[src/rtl/timer_bank_pkg.sv]
// timer_bank_pkg: shared definitions for the timer bank.
//   - per-channel FSM state encoding
//   - register offsets (addr[3:2]) inside a 16-byte channel window
//   - CTRL bit positions and MODE codes
package timer_bank_pkg;

  typedef enum logic [1:0] {
    ST_IDLE = 2'd0,
    ST_LOAD = 2'd1,
    ST_CNT  = 2'd2,
    ST_INT  = 2'd3
  } ch_state_e;

  localparam logic [1:0] REG_CTRL   = 2'd0;
  localparam logic [1:0] REG_PRESET = 2'd1;
  localparam logic [1:0] REG_COUNT  = 2'd2;
  localparam logic [1:0] REG_STATUS = 2'd3;

  localparam int unsigned CTRL_EN       = 0;
  localparam int unsigned CTRL_MODE_LSB = 1;
  localparam int unsigned CTRL_IM       = 3;
  localparam int unsigned CTRL_PS_LSB   = 4;

  localparam logic [1:0] MODE_ONESHOT = 2'b00;
  localparam logic [1:0] MODE_AUTO    = 2'b01;

  localparam int unsigned CH_STRIDE = 16;

endpackage

[src/rtl/timer_channel.sv]
// timer_channel: one down-counting timer channel.
//   Holds CTRL (EN, MODE, IM[, PS]), PRESET, COUNT and the pending bit,
//   runs the IDLE/LOAD/CNT/INT FSM and applies byte-enabled bus writes.
// Ports:
//   clk, reset (async, active-low)
//   wr_en    - bus write addressed to this channel
//   reg_sel  - register offset (addr[3:2])
//   byteen   - write byte enables
//   wdata    - write data
//   rdata    - read data for reg_sel, zero-extended to 32 bits
//   irq      - pending & IM
// Optional: TIMER_BANK_PRESCALE_EN adds CTRL[7:4] PS and a prescale counter.
module timer_channel
  import timer_bank_pkg::*;
#(
  parameter int unsigned CNT_W = 32
) (
  input  logic        clk,
  input  logic        reset,
  input  logic        wr_en,
  input  logic [1:0]  reg_sel,
  input  logic [3:0]  byteen,
  input  logic [31:0] wdata,
  output logic [31:0] rdata,
  output logic        irq
);

  ch_state_e        state_q, state_d;
  logic             en_q, en_d;
  logic [1:0]       mode_q, mode_d;
  logic             im_q, im_d;
  logic [CNT_W-1:0] preset_q, preset_d;
  logic [CNT_W-1:0] count_q, count_d;
  logic             pend_q, pend_d;
  logic             pend_set;
  logic             fsm_clr_en;
  logic             tick;
  logic [31:0]      preset_wr;

`ifdef TIMER_BANK_PRESCALE_EN
  logic [3:0]  ps_q, ps_d;
  logic [14:0] psc_q, psc_d;
`endif

  always_ff @(posedge clk or negedge reset) begin
    if (!reset) begin
      state_q  <= ST_IDLE;
      en_q     <= 1'b0;
      mode_q   <= '0;
      im_q     <= 1'b0;
      preset_q <= '0;
      count_q  <= '0;
      pend_q   <= 1'b0;
`ifdef TIMER_BANK_PRESCALE_EN
      ps_q     <= '0;
      psc_q    <= '0;
`endif
    end else begin
      state_q  <= state_d;
      en_q     <= en_d;
      mode_q   <= mode_d;
      im_q     <= im_d;
      preset_q <= preset_d;
      count_q  <= count_d;
      pend_q   <= pend_d;
`ifdef TIMER_BANK_PRESCALE_EN
      ps_q     <= ps_d;
      psc_q    <= psc_d;
`endif
    end
  end

  // FSM next state and counter update
  always_comb begin
    state_d    = state_q;
    count_d    = count_q;
    pend_set   = 1'b0;
    fsm_clr_en = 1'b0;
`ifdef TIMER_BANK_PRESCALE_EN
    psc_d = psc_q;
    tick  = (psc_q == 15'((32'd1 << ps_q) - 32'd1));
`else
    tick  = 1'b1;
`endif
    if (!en_q) begin
      state_d = ST_IDLE;
`ifdef TIMER_BANK_PRESCALE_EN
      psc_d   = '0;
`endif
    end else begin
      unique case (state_q)
        ST_IDLE: state_d = ST_LOAD;
        ST_LOAD: begin
          count_d = preset_q;
          state_d = ST_CNT;
`ifdef TIMER_BANK_PRESCALE_EN
          psc_d   = '0;
`endif
        end
        ST_CNT: begin
`ifdef TIMER_BANK_PRESCALE_EN
          psc_d = tick ? '0 : psc_q + 15'd1;
`endif
          if (tick) begin
            if (count_q == '0) begin
              pend_set = 1'b1;
              state_d  = ST_INT;
            end else begin
              count_d = count_q - CNT_W'(1);
            end
          end
        end
        ST_INT: begin
          if (mode_q != MODE_AUTO) fsm_clr_en = 1'b1;
          state_d = ST_IDLE;
        end
      endcase
    end
  end

  // Register writes. The FSM's one-shot EN clear is applied first so that a
  // same-edge CTRL byte-0 write overrides it; a same-edge expiry beats W1C.
  always_comb begin
    en_d      = en_q & ~fsm_clr_en;
    mode_d    = mode_q;
    im_d      = im_q;
    pend_d    = pend_q;
    preset_wr = 32'(preset_q);
`ifdef TIMER_BANK_PRESCALE_EN
    ps_d      = ps_q;
`endif
    if (wr_en) begin
      case (reg_sel)
        REG_CTRL: begin
          if (byteen[0]) begin
            en_d   = wdata[CTRL_EN];
            mode_d = wdata[CTRL_MODE_LSB +: 2];
            im_d   = wdata[CTRL_IM];
`ifdef TIMER_BANK_PRESCALE_EN
            ps_d   = wdata[CTRL_PS_LSB +: 4];
`endif
          end
        end
        REG_PRESET: begin
          for (int unsigned k = 0; k < 4; k++) begin
            if (byteen[k]) preset_wr[8*k +: 8] = wdata[8*k +: 8];
          end
        end
        REG_STATUS: begin
          if (byteen[0] && wdata[0]) pend_d = 1'b0;
        end
        default: ;
      endcase
    end
    if (pend_set) pend_d = 1'b1;
    preset_d = preset_wr[CNT_W-1:0];
  end

  always_comb begin
    rdata = '0;
    case (reg_sel)
`ifdef TIMER_BANK_PRESCALE_EN
      REG_CTRL:   rdata = {24'd0, ps_q, im_q, mode_q, en_q};
`else
      REG_CTRL:   rdata = {28'd0, im_q, mode_q, en_q};
`endif
      REG_PRESET: rdata = 32'(preset_q);
      REG_COUNT:  rdata = 32'(count_q);
      REG_STATUS: rdata = {31'd0, pend_q};
      default:    rdata = '0;
    endcase
  end

  assign irq = pend_q & im_q;

endmodule

[src/rtl/timer_bank.sv]
// timer_bank: bank of NUM_CH down-counting timers on the CPU data bus.
//   Address decode, read mux and irq vector; channel logic in timer_channel.
// Ports:
//   clk, reset (async, active-low)
//   addr   - byte address from bridge
//   we     - write strobe (qualified by hit)
//   byteen - write byte enables
//   wdata  - write data
//   rdata  - read data, combinational from addr (0 when not hit)
//   hit    - addr inside [BASE_ADDR, BASE_ADDR+16*NUM_CH), word aligned
//   irq    - per-channel interrupt (bit i = channel i)
// Optional: TIMER_BANK_PRESCALE_EN enables the per-channel prescaler.
module timer_bank
  import timer_bank_pkg::*;
#(
  parameter int unsigned NUM_CH    = 2,
  parameter int unsigned CNT_W     = 32,
  parameter logic [31:0] BASE_ADDR = 32'h0000_7F00
) (
  input  logic              clk,
  input  logic              reset,
  input  logic [31:0]       addr,
  input  logic              we,
  input  logic [3:0]        byteen,
  input  logic [31:0]       wdata,
  output logic [31:0]       rdata,
  output logic              hit,
  output logic [NUM_CH-1:0] irq
);

  logic [31:0] offset;
  logic [2:0]  ch_sel;
  logic [1:0]  reg_sel;
  logic [31:0] ch_rdata [NUM_CH];

  assign offset  = addr - BASE_ADDR;
  assign hit     = (addr >= BASE_ADDR) && (offset < 32'(CH_STRIDE * NUM_CH)) &&
                   (addr[1:0] == 2'b00);
  assign ch_sel  = offset[6:4];
  assign reg_sel = addr[3:2];

  for (genvar g = 0; g < NUM_CH; g++) begin : g_ch
    timer_channel #(
      .CNT_W(CNT_W)
    ) u_ch (
      .clk    (clk),
      .reset  (reset),
      .wr_en  (we && hit && (ch_sel == 3'(g))),
      .reg_sel(reg_sel),
      .byteen (byteen),
      .wdata  (wdata),
      .rdata  (ch_rdata[g]),
      .irq    (irq[g])
    );
  end

  always_comb begin
    rdata = '0;
    for (int unsigned i = 0; i < NUM_CH; i++) begin
      if (hit && (ch_sel == 3'(i))) rdata = ch_rdata[i];
    end
  end

endmodule

[config.mk]
export PLATFORM = ihp-sg13g2
export DESIGN_NAME = timer_bank
export DESIGN_NICKNAME = d
export VERILOG_FILES = /design/src/rtl/timer_bank_pkg.sv /design/src/rtl/timer_channel.sv /design/src/rtl/timer_bank.sv
export SDC_FILE = /design/constraint.sdc
export NUM_CORES = 1
export LEC_CHECK = 0
export BUFFER_PORTS_ARGS = -buffer_cell sg13g2_buf_2
export CORE_MARGIN = 24
export CORE_UTILIZATION = 59
export DETAILED_ROUTE_END_ITERATION = 12
export PLACE_DENSITY_LB_ADDON = 0.25
export SETUP_SLACK_MARGIN = 0.4
export SKIP_CTS_REPAIR_TIMING = 1
export SYNTH_ARGS = -nofsm -noshare
export SYNTH_HDL_FRONTEND = slang
export SYNTH_SLANG_ARGS = --single-unit
[constraint.sdc]
create_clock -name clk -period 3.2 [get_ports clk]
set_clock_uncertainty 0.1 [all_clocks]
set_input_delay 0.64 -clock clk [delete_from_list [all_inputs] [get_ports clk]]
set_output_delay 0.64 -clock clk [all_outputs]
set_load 0.05 [all_outputs]
* After elaboration in Yosys (flattened, before gate mapping)
Cells that the tools add are included.
W data, S select, Z words.
** Word-level totals
- Flip-flop bits (word level) :: 142
- Input bits :: 71
- Output and inout port bits :: 35
- Word-level logic and storage cells :: 122
** Cells by class
- $add $sub $neg :: 3
- $lt $le $gt $ge :: 2
- Equality and inequality tests :: 16
- Mux-type cells :: 38
- Bitwise logic cells :: 6
- Reductions and logical operators :: 37
** Operators with widths (count)
- $pmux W32 S4 :: 2
- $mux W32 :: 4
- $pmux W32 S2 :: 2
- $logic_not A32 Y1 :: 2
- $sub A32 B1 Y32 const B :: 2
- $reduce_and A3 Y1 :: 14
- $ge A32 B15 Y1 const B :: 1
- $lt A32 B6 Y1 const B :: 1
- $sub A32 B15 Y32 const B :: 1
- $mux W1 :: 24
- $pmux W2 S4 :: 2
- $reduce_bool A2 Y1 :: 8
- $eq A2 B2 Y1 const B :: 6
- $logic_and A1 B1 Y1 :: 8
- $logic_not A2 Y1 :: 4
- $mux W2 :: 4
- $eq A2 B1 Y1 const B :: 3
- $ne A3 B3 Y1 const B :: 2
- $and A1 B1 Y1 :: 4
- $ne A2 B1 Y1 const B :: 2
- $ne A2 B2 Y1 const B :: 2
- $eq A3 B1 Y1 const B :: 1
- $logic_not A3 Y1 :: 1
- $not A1 Y1 :: 2

* Logic depth before layout (Yosys ltp)
Gate-level depths: netlist of the first run.
- Depth after elaboration :: 9
- Mapped depth :: 10
- Mapped depth without buffers :: 7

* Hierarchy
From an unflattened synthesis of the first run, not the netlist that was laid out.
** Second synthesis, totals
- Cells, all modules :: 1077
- Area total of the unflattened synthesis :: 16776.4 µm²
** Modules (own cells, without submodules)
- timer_channel (g_ch[0].u_ch) :: times used 1, cells each 492, area each 7684.1 µm², sequential area each 3478.2 µm²
- timer_channel (g_ch[1].u_ch) :: times used 1, cells each 453, area each 7446.6 µm², sequential area each 3478.2 µm²
- timer_bank :: times used 1, cells each 132, area each 1645.7 µm², sequential area each 0.0 µm²

* Worst setup path before layout of the first run
OpenSTA, ideal clock, no wires.
- Path type :: input port to output port
- Start :: input port addr[22]
- End :: output port rdata[21]
- Arrival :: 1759 ps
- Required time :: 2460 ps
- Slack :: 701 ps
- Stages on the path :: 6
- Buffers on the path :: 2
- Path through :: or4_1 nor4_1 and4_1 buf_2 buf_1 and2_1
** On the way
- Cells in the longest elaborated chain, start to end :: 7
- Elaborated cells on any way between the ends :: 9
- Classes of those cells :: add/sub: 1; order compare: 2; mux: 2; reduce/logical: 4
** RTL lines
- from (decl) :: RTL line timer_bank.sv:22 : input logic [31:0] addr,
- $sub A32 B15 Y32 :: RTL line timer_bank.sv:36 : assign offset = addr - BASE_ADDR;
- $lt A32 B6 Y1 :: RTL line timer_bank.sv:37 : assign hit = (addr >= BASE_ADDR) && (offset < 32'(CH_STRIDE * NUM_CH)) &&
- $logic_and A1 B1 Y1 * (2 in a row) :: RTL line timer_bank.sv:37
- via hit :: RTL line timer_bank.sv:27 : output logic hit,
- $logic_and A1 B1 Y1 :: RTL line timer_bank.sv:60 : if (hit && (ch_sel == 3'(i))) rdata = ch_rdata[i];
- $mux W32 :: RTL line timer_bank.sv:60
- $mux W32 * :: RTL line timer_bank.sv:60
- to (decl) :: RTL line timer_bank.sv:26 : output logic [31:0] rdata,
The timed path passes the listed nets; every way through them passes the cells marked *.

* Worst setup path in the final report of the first run
- Start :: input port addr[22]
- End :: output port rdata[30]
** On the way
- Cells in the longest elaborated chain, start to end :: 7
- Elaborated cells on any way between the ends :: 9
- Classes of those cells :: add/sub: 1; order compare: 2; mux: 2; reduce/logical: 4
** RTL lines (RTL line)
- $sub A32 B15 Y32 :: timer_bank.sv:36
- $lt A32 B6 Y1 :: timer_bank.sv:37
- $logic_and A1 B1 Y1 * (2 in a row) :: timer_bank.sv:37
- $logic_and A1 B1 Y1 :: timer_bank.sv:60
- $mux W32 :: timer_bank.sv:60
- $mux W32 * :: timer_bank.sv:60
Mark *: on every way between the ends. The rest lies on a longest branch, timed or not.

==> results.json, run 1 <==
{
  "stdcell_count": 1111,
  "clockBufferDepth": 3,
  "drt_iter0_drc": 650,
  "avgSynthCellArea_um2": 16.36,
  "overflow": 0,
  "setup_slack_ps": 524.0,
  "clock.fmax_ghz": 0.3737,
  "diodes": 0,
  "worstSetupStartpointType": "primary input",
  "dpl.hpwl_um": 27460,
  "syn_nets": 1004,
  "dp.cells": 1046,
  "reg2reg_from": "g_ch[1].u_ch.count_q[0]",
  "nets": 1170,
  "initial_utilization": 0.6124,
  "port-buffer-count": 105,
  "fin_tns_setup_ps": 0,
  "routedWlPerCell_um": 31.98,
  "cap_viol_max_count": 0,
  "cts_tree": "done",
  "ys_ff_latch": 142,
  "cts-root-buf": "buf_8",
  "yosysWarnings": 1,
  "grt_first_pass_wirelength_um": 53060,
  "ios": 106,
  "die_area_mm2": 0.04361,
  "setup_viol": 0,
  "grt_pass1_vias": 7501,
  "final_cell_mix": "142 x dfrbpq_1, 107 x o21ai_1, 106 x buf_2, 102 x buf_1, 82 x mux2_1",
  "synth_area_mm2": 0.01526,
  "timing.slew.headroom": 0.7773,
  "synth_cells": 933,
  "drt_first_pass_iters": 5,
  "violations": "fanout limit",
  "htree_levels": 5,
  "finalCriticalPeriod_ps": 2676,
  "power_per_cell_area_mw_per_mm2": 263.1,
  "drtAntennaViolNets": 0,
  "critPathCaptureType": "output port",
  "drive_gt1_frac": 0.1521,
  "track_usage": 0.1055,
  "worst_pin_slew_ps": 558.3,
  "num_rows": 41,
  "hp-class": "flop to flop",
  "hold_viol_final": 0,
  "holdCritStartpoint": "g_ch[1].u_ch.state_q[0]",
  "gp_congestion": 0.5352,
  "die_x_um": 208.8,
  "clk_latency_ps": 370,
  "path_clk_slew_ps": 20,
  "p_leak_nw": 570.8,
  "via_per_inst": 7.046,
  "die_h_um": 208.8,
  "crit_start": "addr[22]",
  "vias": 7828,
  "period_share": 0.8363,
  "n_tap_cell": 0,
  "clock-sinks": 142,
  "synth_cell_types": 34,
  "rsz0062_at_grt": "no",
  "slew_violations": 0,
  "crit_required_ps": 2460,
  "coreArea_mm2": 0.02492,
  "yosysSeqAreaShare": 0.4559,
  "worst-path-max-fanout": 8,
  "antenna_found_initial": 0,
  "mostFrequentLayoutCell": "dfrbpq_1",
  "drt-total-wl_um": 35530,
  "syn_to_final_growth_pct": 15.88,
  "path_class": "primary input to output port",
  "drv_fanout": 1,
  "outcome": "finished with violations",
  "cts-buffers-inserted": 49,
  "grt_max_degree": 17,
  "ir_drop_v": 0.004020,
  "arrival_ps": 1940,
  "pre_cts_slack_ps": 419.7,
  "ys.flop_type": "dfrbpq_1",
  "route.detailed.drc": 0
}
==> layer usage <==
metal	GRT usage	up-vias	wire, um
Metal5	0	-	22
Metal3	0.1714	333	15940
Metal4	0.005817	4	2136
Metal1	-	3870	-
Metal2	0.2540	3621	17430
==> power by group <==
part / switching, W / internal, W / total, W
sequential: 0.00000000000306 / 0.00240 / 0.00240
clock: 0.000636 / 0.00149 / 0.00213
combinational: 0.0000775 / 0.0000450 / 0.000123
total: 0.000714 / 0.00394 / 0.00465
==> final timing paths <==
kind	endpoint	slack, ps	cells past startpoint
max	rdata[30]	520	8
min	g_ch[1].u_ch.state_q[0]	210	1
min reg2reg	g_ch[1].u_ch.state_q[0]	210	1
min in group asynchronous	g_ch[0].u_ch.preset_q[14]	570	2
max in group asynchronous	g_ch[1].u_ch.preset_q[7]	1810	4
max reg2reg	g_ch[1].u_ch.count_q[1]	930	9
==> sequential cells by signal, indices dropped and copies added (netlist names) <==
name	flops
g_ch.u_ch.mode_q	4
g_ch.u_ch.state_q	4
g_ch.u_ch.en_q	2
g_ch.u_ch.pend_q	2
g_ch.u_ch.im_q	2
g_ch.u_ch.count_q	64
g_ch.u_ch.preset_q	64
==> cell type report <==
type	count	area, um2
inverter	29	159.7
timing repair buffer	208	1702
clock buffer	49	1504
multi-input combinational	669	7287
fill	1154	7236
sequential	142	6956
clock inverter	14	76.20
==> Yosys cell counts (3+ instances only) <==
master / count / area [um2]
a21oi_1: 73 / 662.3
o21ai_1: 107 / 970.7
a21o_1: 9 / 114.3
or2_1: 3 / 27.22
buf_4: 7 / 101.6
and2_1: 56 / 508.0
nand3b_1: 3 / 38.10
nand2_1: 52 / 377.4
nand3_1: 35 / 317.5
nor4_1: 12 / 130.6
nand2b_1: 23 / 208.7
nor4_2: 5 / 108.9
and4_1: 3 / 43.55
or3_1: 4 / 50.80
mux2_1: 82 / 1488
inv_1: 28 / 152.4
a221oi_1: 32 / 464.5
a22oi_1: 62 / 672.6
and3_1: 5 / 63.50
nor3_1: 28 / 254.0
nor2b_1: 7 / 63.50
nand4_1: 11 / 119.8
buf_8: 7 / 165.1
nor3_2: 5 / 81.65
or4_1: 8 / 116.1
nor2_1: 39 / 283.0
dfrbpq_1: 142 / 6956
buf_1: 67 / 486.3
buf_2: 12 / 108.9
==> critical path, cell delays in order <==
cell and delay, ps:
buf_2 60, or4_1 200, nor4_1 110, and4_1 280, buf_1 210, buf_1 170
nor2b_1 120, buf_2 150
==> metrics by stage <==
| step | hold WS, ps | cell area, um2 | total power (W) | utilization |
|---|---|---|---|---|
| 2_1_floorplan | 168.9 | 15260 | 0.002461 | - |
| 3_3_place_gp | 194.1 | 16090 | 0.002536 | 0.6455 |
| 3_5_place_dp | 199.5 | 16090 | 0.002538 | 0.6455 |
| 4_1_cts | 207.9 | 17670 | 0.004656 | 0.7089 |
| 5_1_grt | 228.7 | 17690 | 0.004758 | 0.7096 |
| 6_report | 206.6 | 17690 | 0.004653 | 0.7096 |
==> cells by family (layout without fill, tap and decap cells) <==
group / count (synthesis) / in the layout / share of synthesized area
and+or+nand+nor: 301 / 301 / 0.1847
DFF: 142 / 142 / 0.4559
buffers and inverters: 122 / 300 / 0.06695
AOI/OAI and AO/OA: 283 / 283 / 0.1890
xor gates and xnor gates: 1 / 1 / 0.0009513
muxes: 84 / 84 / 0.1025
Note: power is estimated with default switching activity, not from simulation.
==> run 2, diff against run 1 <==
==> constraint.sdc (replaced) <==
create_clock -name clk -period 2.62 [get_ports clk]
set_clock_uncertainty 0.1 [all_clocks]
set_input_delay 0.524 -clock clk [delete_from_list [all_inputs] [get_ports clk]]
set_output_delay 0.524 -clock clk [all_outputs]
set_load 0.05 [all_outputs]
==> run 2 against run 1 <==
Design area grew 2.7%. Register-to-register slack worse by 280 ps. Final cell count increased by 1.4%. The run still ends with fanout limit unresolved. Critical path type unchanged. Clock power rose by 23%.
==> results.json, run 2 (synthesis gave the netlist of run 1 again) <==
{
  "die_h_um": 208.8,
  "dpl_cell_area_mm2": 0.01625,
  "overflow": 0,
  "route.detailed.drc": 0,
  "die_area_mm2": 0.04361,
  "diodes": 0,
  "cts-root-buf": "buf_8",
  "ir_drop_v": 0.005423,
  "drive_gt1_frac": 0.1943,
  "slew_violations": 0,
  "worstSetupStartpointType": "primary input",
  "worst_pin_slew_ps": 346.0,
  "timing.slew.headroom": 0.8620,
  "hp-class": "flop to flop",
  "clock.fmax_ghz": 0.4555,
  "htree_levels": 5,
  "final_cell_mix": "142 x dfrbpq_1, 107 x o21ai_1, 104 x buf_2, 88 x buf_1, 82 x mux2_1",
  "path_clk_slew_ps": 20,
  "final_area_mm2": 0.01817,
  "vias": 8017,
  "cap_viol_max_count": 0,
  "cts_tree": "done",
  "gp_congestion": 0.6194,
  "pre_cts_slack_ps": 244.0,
  "track_usage": 0.1083,
  "worst-path-max-fanout": 8,
  "drtAntennaViolNets": 0,
  "finalCriticalPeriod_ps": 2195,
  "critPathCaptureType": "output port",
  "crit_required_ps": 2000,
  "outcome": "finished with violations",
  "period_share": 0.8380,
  "setup_slack_ps": 424.5,
  "violations": "fanout limit",
  "power_per_cell_area_mw_per_mm2": 314.3,
  "n_tap_cell": 0,
  "die_x_um": 208.8,
  "rsz0062_at_grt": "yes",
  "dpl.hpwl_um": 28370,
  "antenna_found_initial": 0,
  "via_per_inst": 7.114,
  "nets": 1186,
  "clock-sinks": 142,
  "finalPower_w": 0.005711,
  "syn_to_final_growth_pct": 19.06,
  "hold_viol_final": 0,
  "fin_tns_setup_ps": 0,
  "mostFrequentLayoutCell": "dfrbpq_1",
  "arrival_ps": 1570,
  "grt_pass1_vias": 7712,
  "initial_utilization": 0.6124,
  "drt_first_pass_iters": 5,
  "ios": 106,
  "clk_latency_ps": 370,
  "cts-buffers-inserted": 49,
  "r2r_slack_ps": 650,
  "path_class": "primary input to output port",
  "routedWlPerCell_um": 32.49,
  "setup_viol": 0,
  "clockBufferDepth": 3,
  "p_leak_nw": 557.6,
  "port-buffer-count": 105,
  "grt_first_pass_wirelength_um": 54680,
  "coreArea_mm2": 0.02492,
  "grt_max_degree": 17,
  "top_regs": "g_ch.u_ch.count_q: 64 flops, g_ch.u_ch.preset_q: 64 flops",
  "drv_fanout": 1,
  "num_rows": 41,
  "drt_iter0_drc": 799,
  "drt-total-wl_um": 36610
}
-- run 2: cell count changes in the layout (fill, tap and decap cells not counted), moves of 8 or more --
cell    change
buf_1      -14
and2_2     +13
buf_8       +8
buf_4      +24
and2_1     -13
-- run 2: final timing paths --
| check | start | endpoint | cells after the start |
|---|---|---|---|
| setup / recovery | addr[22] | rdata[26] | 8 |
| hold / removal | g_ch[1].u_ch.state_q[0] | g_ch[1].u_ch.state_q[0] | 1 |
| setup reg to reg | g_ch[1].u_ch.count_q[14] | g_ch[1].u_ch.count_q[21] | 9 |
| hold reg to reg | g_ch[1].u_ch.state_q[0] | g_ch[1].u_ch.state_q[0] | 1 |
| max in group asynchronous | reset | g_ch[0].u_ch.count_q[25] | 4 |
| min in group asynchronous | reset | g_ch[1].u_ch.im_q | 2 |
-- run 2: final cells by class --
| cell class | count | area, um2 |
|---|---|---|
| Multi-Input combinational cell | 669 | 7348 |
| Sequential cell | 142 | 6956 |
| Fill cell | 1107 | 6751 |
| Timing Repair Buffer | 224 | 2119 |
| Clock buffer | 49 | 1504 |
| Inverter | 29 | 165.1 |
| Clock inverter | 14 | 76.20 |
-- run 2: metal layers --
layer | wire length (um) | global-route usage | vias to the layer above | part of all wire
Metal5 | 147 | 0 | - | 0.0040
Metal2 | 17680 | 0.2617 | 3717 | 0.48
Metal4 | 2608 | 0.005817 | 15 | 0.071
Metal1 | - | - | 3888 | -
Metal3 | 16170 | 0.1751 | 397 | 0.44
-- run 2: power breakdown --
group             switching [W]  internal [W]  total [W]
registers      0.00000000000404       0.00293    0.00293
clock network          0.000799       0.00182    0.00262
logic                 0.0000939     0.0000631   0.000157
-- run 2: worst max-delay path: stages --
cell,delay [ps]
buf_2,60
or4_1,210
nor4_2,90
and4_2,230
buf_8,100
buf_2,100
and2_2,110
buf_4,130
-- run 2: stage by stage --
| stage | instances | hold WS (ps) | utilization |
|---|---|---|---|
| 3_3_place_gp | 1058 | 188.1 | 0.6522 |
| 6_report | 1127 | 201.8 | 0.7291 |
| 5_1_grt | 1127 | 222.2 | 0.7291 |
| 2_1_floorplan | 933 | 168.9 | - |
| 3_5_place_dp | 1058 | 194.4 | 0.6522 |
| 4_1_cts | 1121 | 201.5 | 0.7156 |
==> run 3, diff against run 2 <==
--- a/config.mk
+++ b/config.mk
@@ -5,9 +5,10 @@
 export SDC_FILE = /design/constraint.sdc
 export NUM_CORES = 1
 export LEC_CHECK = 0
+export ABC_AREA = 1
 export BUFFER_PORTS_ARGS = -buffer_cell sg13g2_buf_2
 export CORE_MARGIN = 24
-export CORE_UTILIZATION = 59
+export CORE_UTILIZATION = 53
 export DETAILED_ROUTE_END_ITERATION = 12
 export PLACE_DENSITY_LB_ADDON = 0.25
 export SETUP_SLACK_MARGIN = 0.4
==> constraint.sdc (replaced) <==
create_clock -name clk -period 1.77 [get_ports clk]
set_clock_uncertainty 0.1 [all_clocks]
set_input_delay 0.354 -clock clk [delete_from_list [all_inputs] [get_ports clk]]
set_output_delay 0.354 -clock clk [all_outputs]
set_load 0.05 [all_outputs]
==> run 3 against run 2 <==
The flow finishes with violations (fanout limit, setup timing). Via count is 8.3% higher. Design area rose by 16%. Global-route usage decreased by 0.91 points. Synthesized cell count rose by 15%. Sequential power increased by 48%. Total power is 48% higher. Highest routed layer unchanged. Flip-flop and latch count did not move.
==> results.json, run 3 <==
{
  "outcome": "finished with violations",
  "violations": "fanout limit, setup timing",
  "antenna_found_initial": 0,
  "ios": 106,
  "worstPathCellList": "nor2_2, nand4_1, buf_2, nor3_2, nand4_1, buf_2, nor3_2, nand4_1, nor3_2, nand3_1, nor3_2, nand3_1, nand2_2, buf_8, buf_8, nand2_2, o21ai_1",
  "avgSynthCellArea_um2": 14.14,
  "cap_viol_max_count": 0,
  "p_comb_frac": 0.026,
  "critPathCaptureType": "flop",
  "pre_cts_slack_ps": -559.3,
  "port-buffer-count": 105,
  "synth_top_area_share": 0.4576,
  "dpl.hpwl_um": 27620,
  "die_h_um": 217.4,
  "hold_viol_final": 0,
  "drt_iter0_drc": 533,
  "cts-root-buf": "buf_8",
  "metal3_length_um": 16250,
  "drt_first_pass_iters": 4,
  "p_switching_w": 0.001323,
  "clockBufferDepth": 3,
  "period_share": 1.389,
  "setup_viol": 101,
  "yosysWarnings": 1,
  "nets": 1490,
  "cts-buffers-inserted": 49,
  "ys.flop_type": "dfrbpq_1",
  "p_leak_nw": 630.7,
  "cp_num_buf_inv": 4,
  "cp_slowest_cell": "nand4_1",
  "crit_path_frequent_cell": "nor3_2",
  "coreArea_mm2": 0.02810,
  "grt_first_pass_wirelength_um": 55680,
  "clk_latency_ps": 370,
  "yosysTopAreaCell": "dfrbpq_1",
  "slew_violations": 0,
  "synth_area_leaders": "dfrbpq_1 46%, o21ai_1 12%, nand2_1 11%, a22oi_1 4.3%, inv_1 3.7%",
  "drive_gt1_frac": 0.2809,
  "worst_pin_slew_ps": 255.8,
  "hold_path_depth": 3,
  "ys_ff_latch": 142,
  "n_tap_cell": 0,
  "yosysMostFrequentCell": "nand2_1",
  "final_cell_mix": "203 x o21ai_1, 141 x buf_1, 140 x dfrbpq_1, 136 x nand2_1, 111 x inv_1",
  "r2r_slack_ps": -690,
  "power_per_cell_area_mw_per_mm2": 401.6,
  "ir_drop_v": 0.009357,
  "timing.rr.end": "g_ch[1].u_ch.count_q[16]",
  "drtAntennaViolNets": 0,
  "worstSetupStartpointType": "flop",
  "drv_fanout": 1,
  "die_x_um": 217.4,
  "clkPwrFrac": 0.461,
  "initial_utilization": 0.5411,
  "top_regs": "g_ch.u_ch.count_q: 64 flops, g_ch.u_ch.preset_q: 64 flops",
  "clock.fmax_ghz": 0.4067,
  "grt_max_degree": 17,
  "track_usage": 0.09912,
  "clock-sinks": 142,
  "cts_tree": "done",
  "htree_levels": 5,
  "rsz0062_at_grt": "yes",
  "via_per_inst": 6.069,
  "ff2ff_path_depth": 17,
  "yosysSeqAreaShare": 0.4576,
  "synth_cells": 1075,
  "metal4WireLength_um": 1504,
  "overflow": 0,
  "mostFrequentLayoutCell": "o21ai_1",
  "synth_cell_types": 29,
  "syn_to_final_growth_pct": 38.51,
  "seq_power_share": 0.513,
  "drt-total-wl_um": 37940,
  "holdCritStartpoint": "wdata[22]",
  "die_area_mm2": 0.04725,
  "whs_endpoint": "g_ch[0].u_ch.preset_q[22]",
  "swShare": 0.1565,
  "synthTopCellsByCount": "224 x nand2_1, 203 x o21ai_1, 142 x dfrbpq_1",
  "path_clk_slew_ps": 30,
  "critPathMaxStageDelay_ps": 190,
  "setup_slack_ps": -688.9,
  "p_int_w": 0.007133,
  "worst-path-max-fanout": 8,
  "hp-class": "primary input to flop",
  "finalCriticalPeriod_ps": 2459,
  "fin_tns_setup_ps": -50450,
  "crit_family": "simple AND/OR/NAND/NOR gates",
  "route.detailed.drc": 0,
  "crit_required_ps": 1900,
  "routedWlPerCell_um": 26.51,
  "diodes": 0,
  "timing.slew.headroom": 0.8980,
  "metal2_length_um": 20180,
  "gp_congestion": 0.5833,
  "fill_cells": 1202,
  "synth_area_mm2": 0.01520,
  "num_rows": 44,
  "vias": 8685,
  "reg2reg_from": "g_ch[1].u_ch.count_q[0]",
  "path_class": "flop to flop",
  "arrival_ps": 2590,
  "syn_nets": 1146,
  "grt_pass1_vias": 8447
}
==> run 3: cell types whose count changed in the layout (fill, tap and decap cells not counted), moves of 53 or more <==
cell     delta
mux2_1     -82
nand2_1    +84
inv_1      +70
buf_1      +53
o21ai_1    +96
nand2_2    +98
==> run 3: area by class of cell <==
| cell class | count | area, um2 | area share |
|---|---|---|---|
| Timing Repair Buffer | 360 | 4714 | 0.2238 |
| Sequential cell | 142 | 6960 | 0.3305 |
| Clock buffer | 49 | 1504 | 0.07142 |
| Inverter | 106 | 644.1 | 0.03059 |
| Clock inverter | 14 | 76.20 | 0.003619 |
| Multi-Input combinational cell | 760 | 7161 | 0.3401 |
==> run 3: worst reg2reg max path, stage by stage, from the launching register on <==
cell,delay [ps]
dfrbpq_1,180
nor2_2,60
nand4_1,90
buf_2,110
nor3_2,100
nand4_1,170
buf_2,130
nor3_2,100
nand4_1,190
nor3_2,150
nand3_1,150
nor3_2,160
nand3_1,170
nand2_2,140
buf_8,130
buf_8,80
nand2_2,40
o21ai_1,60
==> run 3: worst max-delay path by stage <==
| stage | start | cells past startpoint | end |
|---|---|---|---|
| 6_report | g_ch[1].u_ch.count_q[0] | 17 | g_ch[1].u_ch.count_q[16] |
| 5_1_grt | g_ch[0].u_ch.count_q[1] | 20 | g_ch[0].u_ch.count_q[24] |
| 4_1_cts | g_ch[1].u_ch.count_q[3] | 17 | g_ch[1].u_ch.count_q[6] |
| 3_5_place_dp | g_ch[1].u_ch.count_q[3] | 17 | g_ch[1].u_ch.count_q[16] |
| 3_3_place_gp | g_ch[1].u_ch.count_q[0] | 17 | g_ch[1].u_ch.count_q[18] |
| 2_1_floorplan | addr[23] | 9 | rdata[10] |
==> run 3: per-layer routing <==
| layer | share of wire | GRT usage |
|---|---|---|
| Metal2 | 0.53 | 0.2484 |
| Metal3 | 0.43 | 0.1563 |
| Metal4 | 0.040 | 0.001941 |
| Metal5 | 0.00016 | 0 |
==> run 3: power by group through the flow <==
| stage | logic, W | clock network, W | registers [W] |
|---|---|---|---|
| floorplan | 0.0000481 | 0 | 0.00438 |
| global placement | 0.000204 | 0 | 0.00437 |
| detailed placement | 0.000207 | 0 | 0.00437 |
| CTS | 0.000208 | 0.00390 | 0.00434 |
| global route | 0.000236 | 0.00407 | 0.00434 |
| finish | 0.000219 | 0.00390 | 0.00434 |
==> run 3: cells by family (layout without fill, tap and decap cells) <==
| group | after synthesis | count (layout) | synth area share |
|---|---|---|---|
| simple gates | 427 | 427 | 0.2303 |
| compound gates | 313 | 313 | 0.1955 |
| buf+inv | 173 | 529 | 0.09751 |
| flops | 142 | 142 | 0.4576 |
| xor+xnor | 20 | 20 | 0.01910 |
==> run 3: through the flow <==
stage / util / hold WS (ps) / area, um2 / total power [W] / instances
3_3_place_gp: 0.6300 / 180.6 / 17700 / 0.004578 / 1323
2_1_floorplan: - / 162.6 / 15480 / 0.004424 / 1075
5_1_grt: 0.7494 / 44.01 / 21060 / 0.008639 / 1431
4_1_cts: 0.6862 / 49.23 / 19280 / 0.008441 / 1386
6_report: 0.7494 / 74.45 / 21060 / 0.008457 / 1431
3_5_place_dp: 0.6300 / 183.2 / 17700 / 0.004581 / 1323
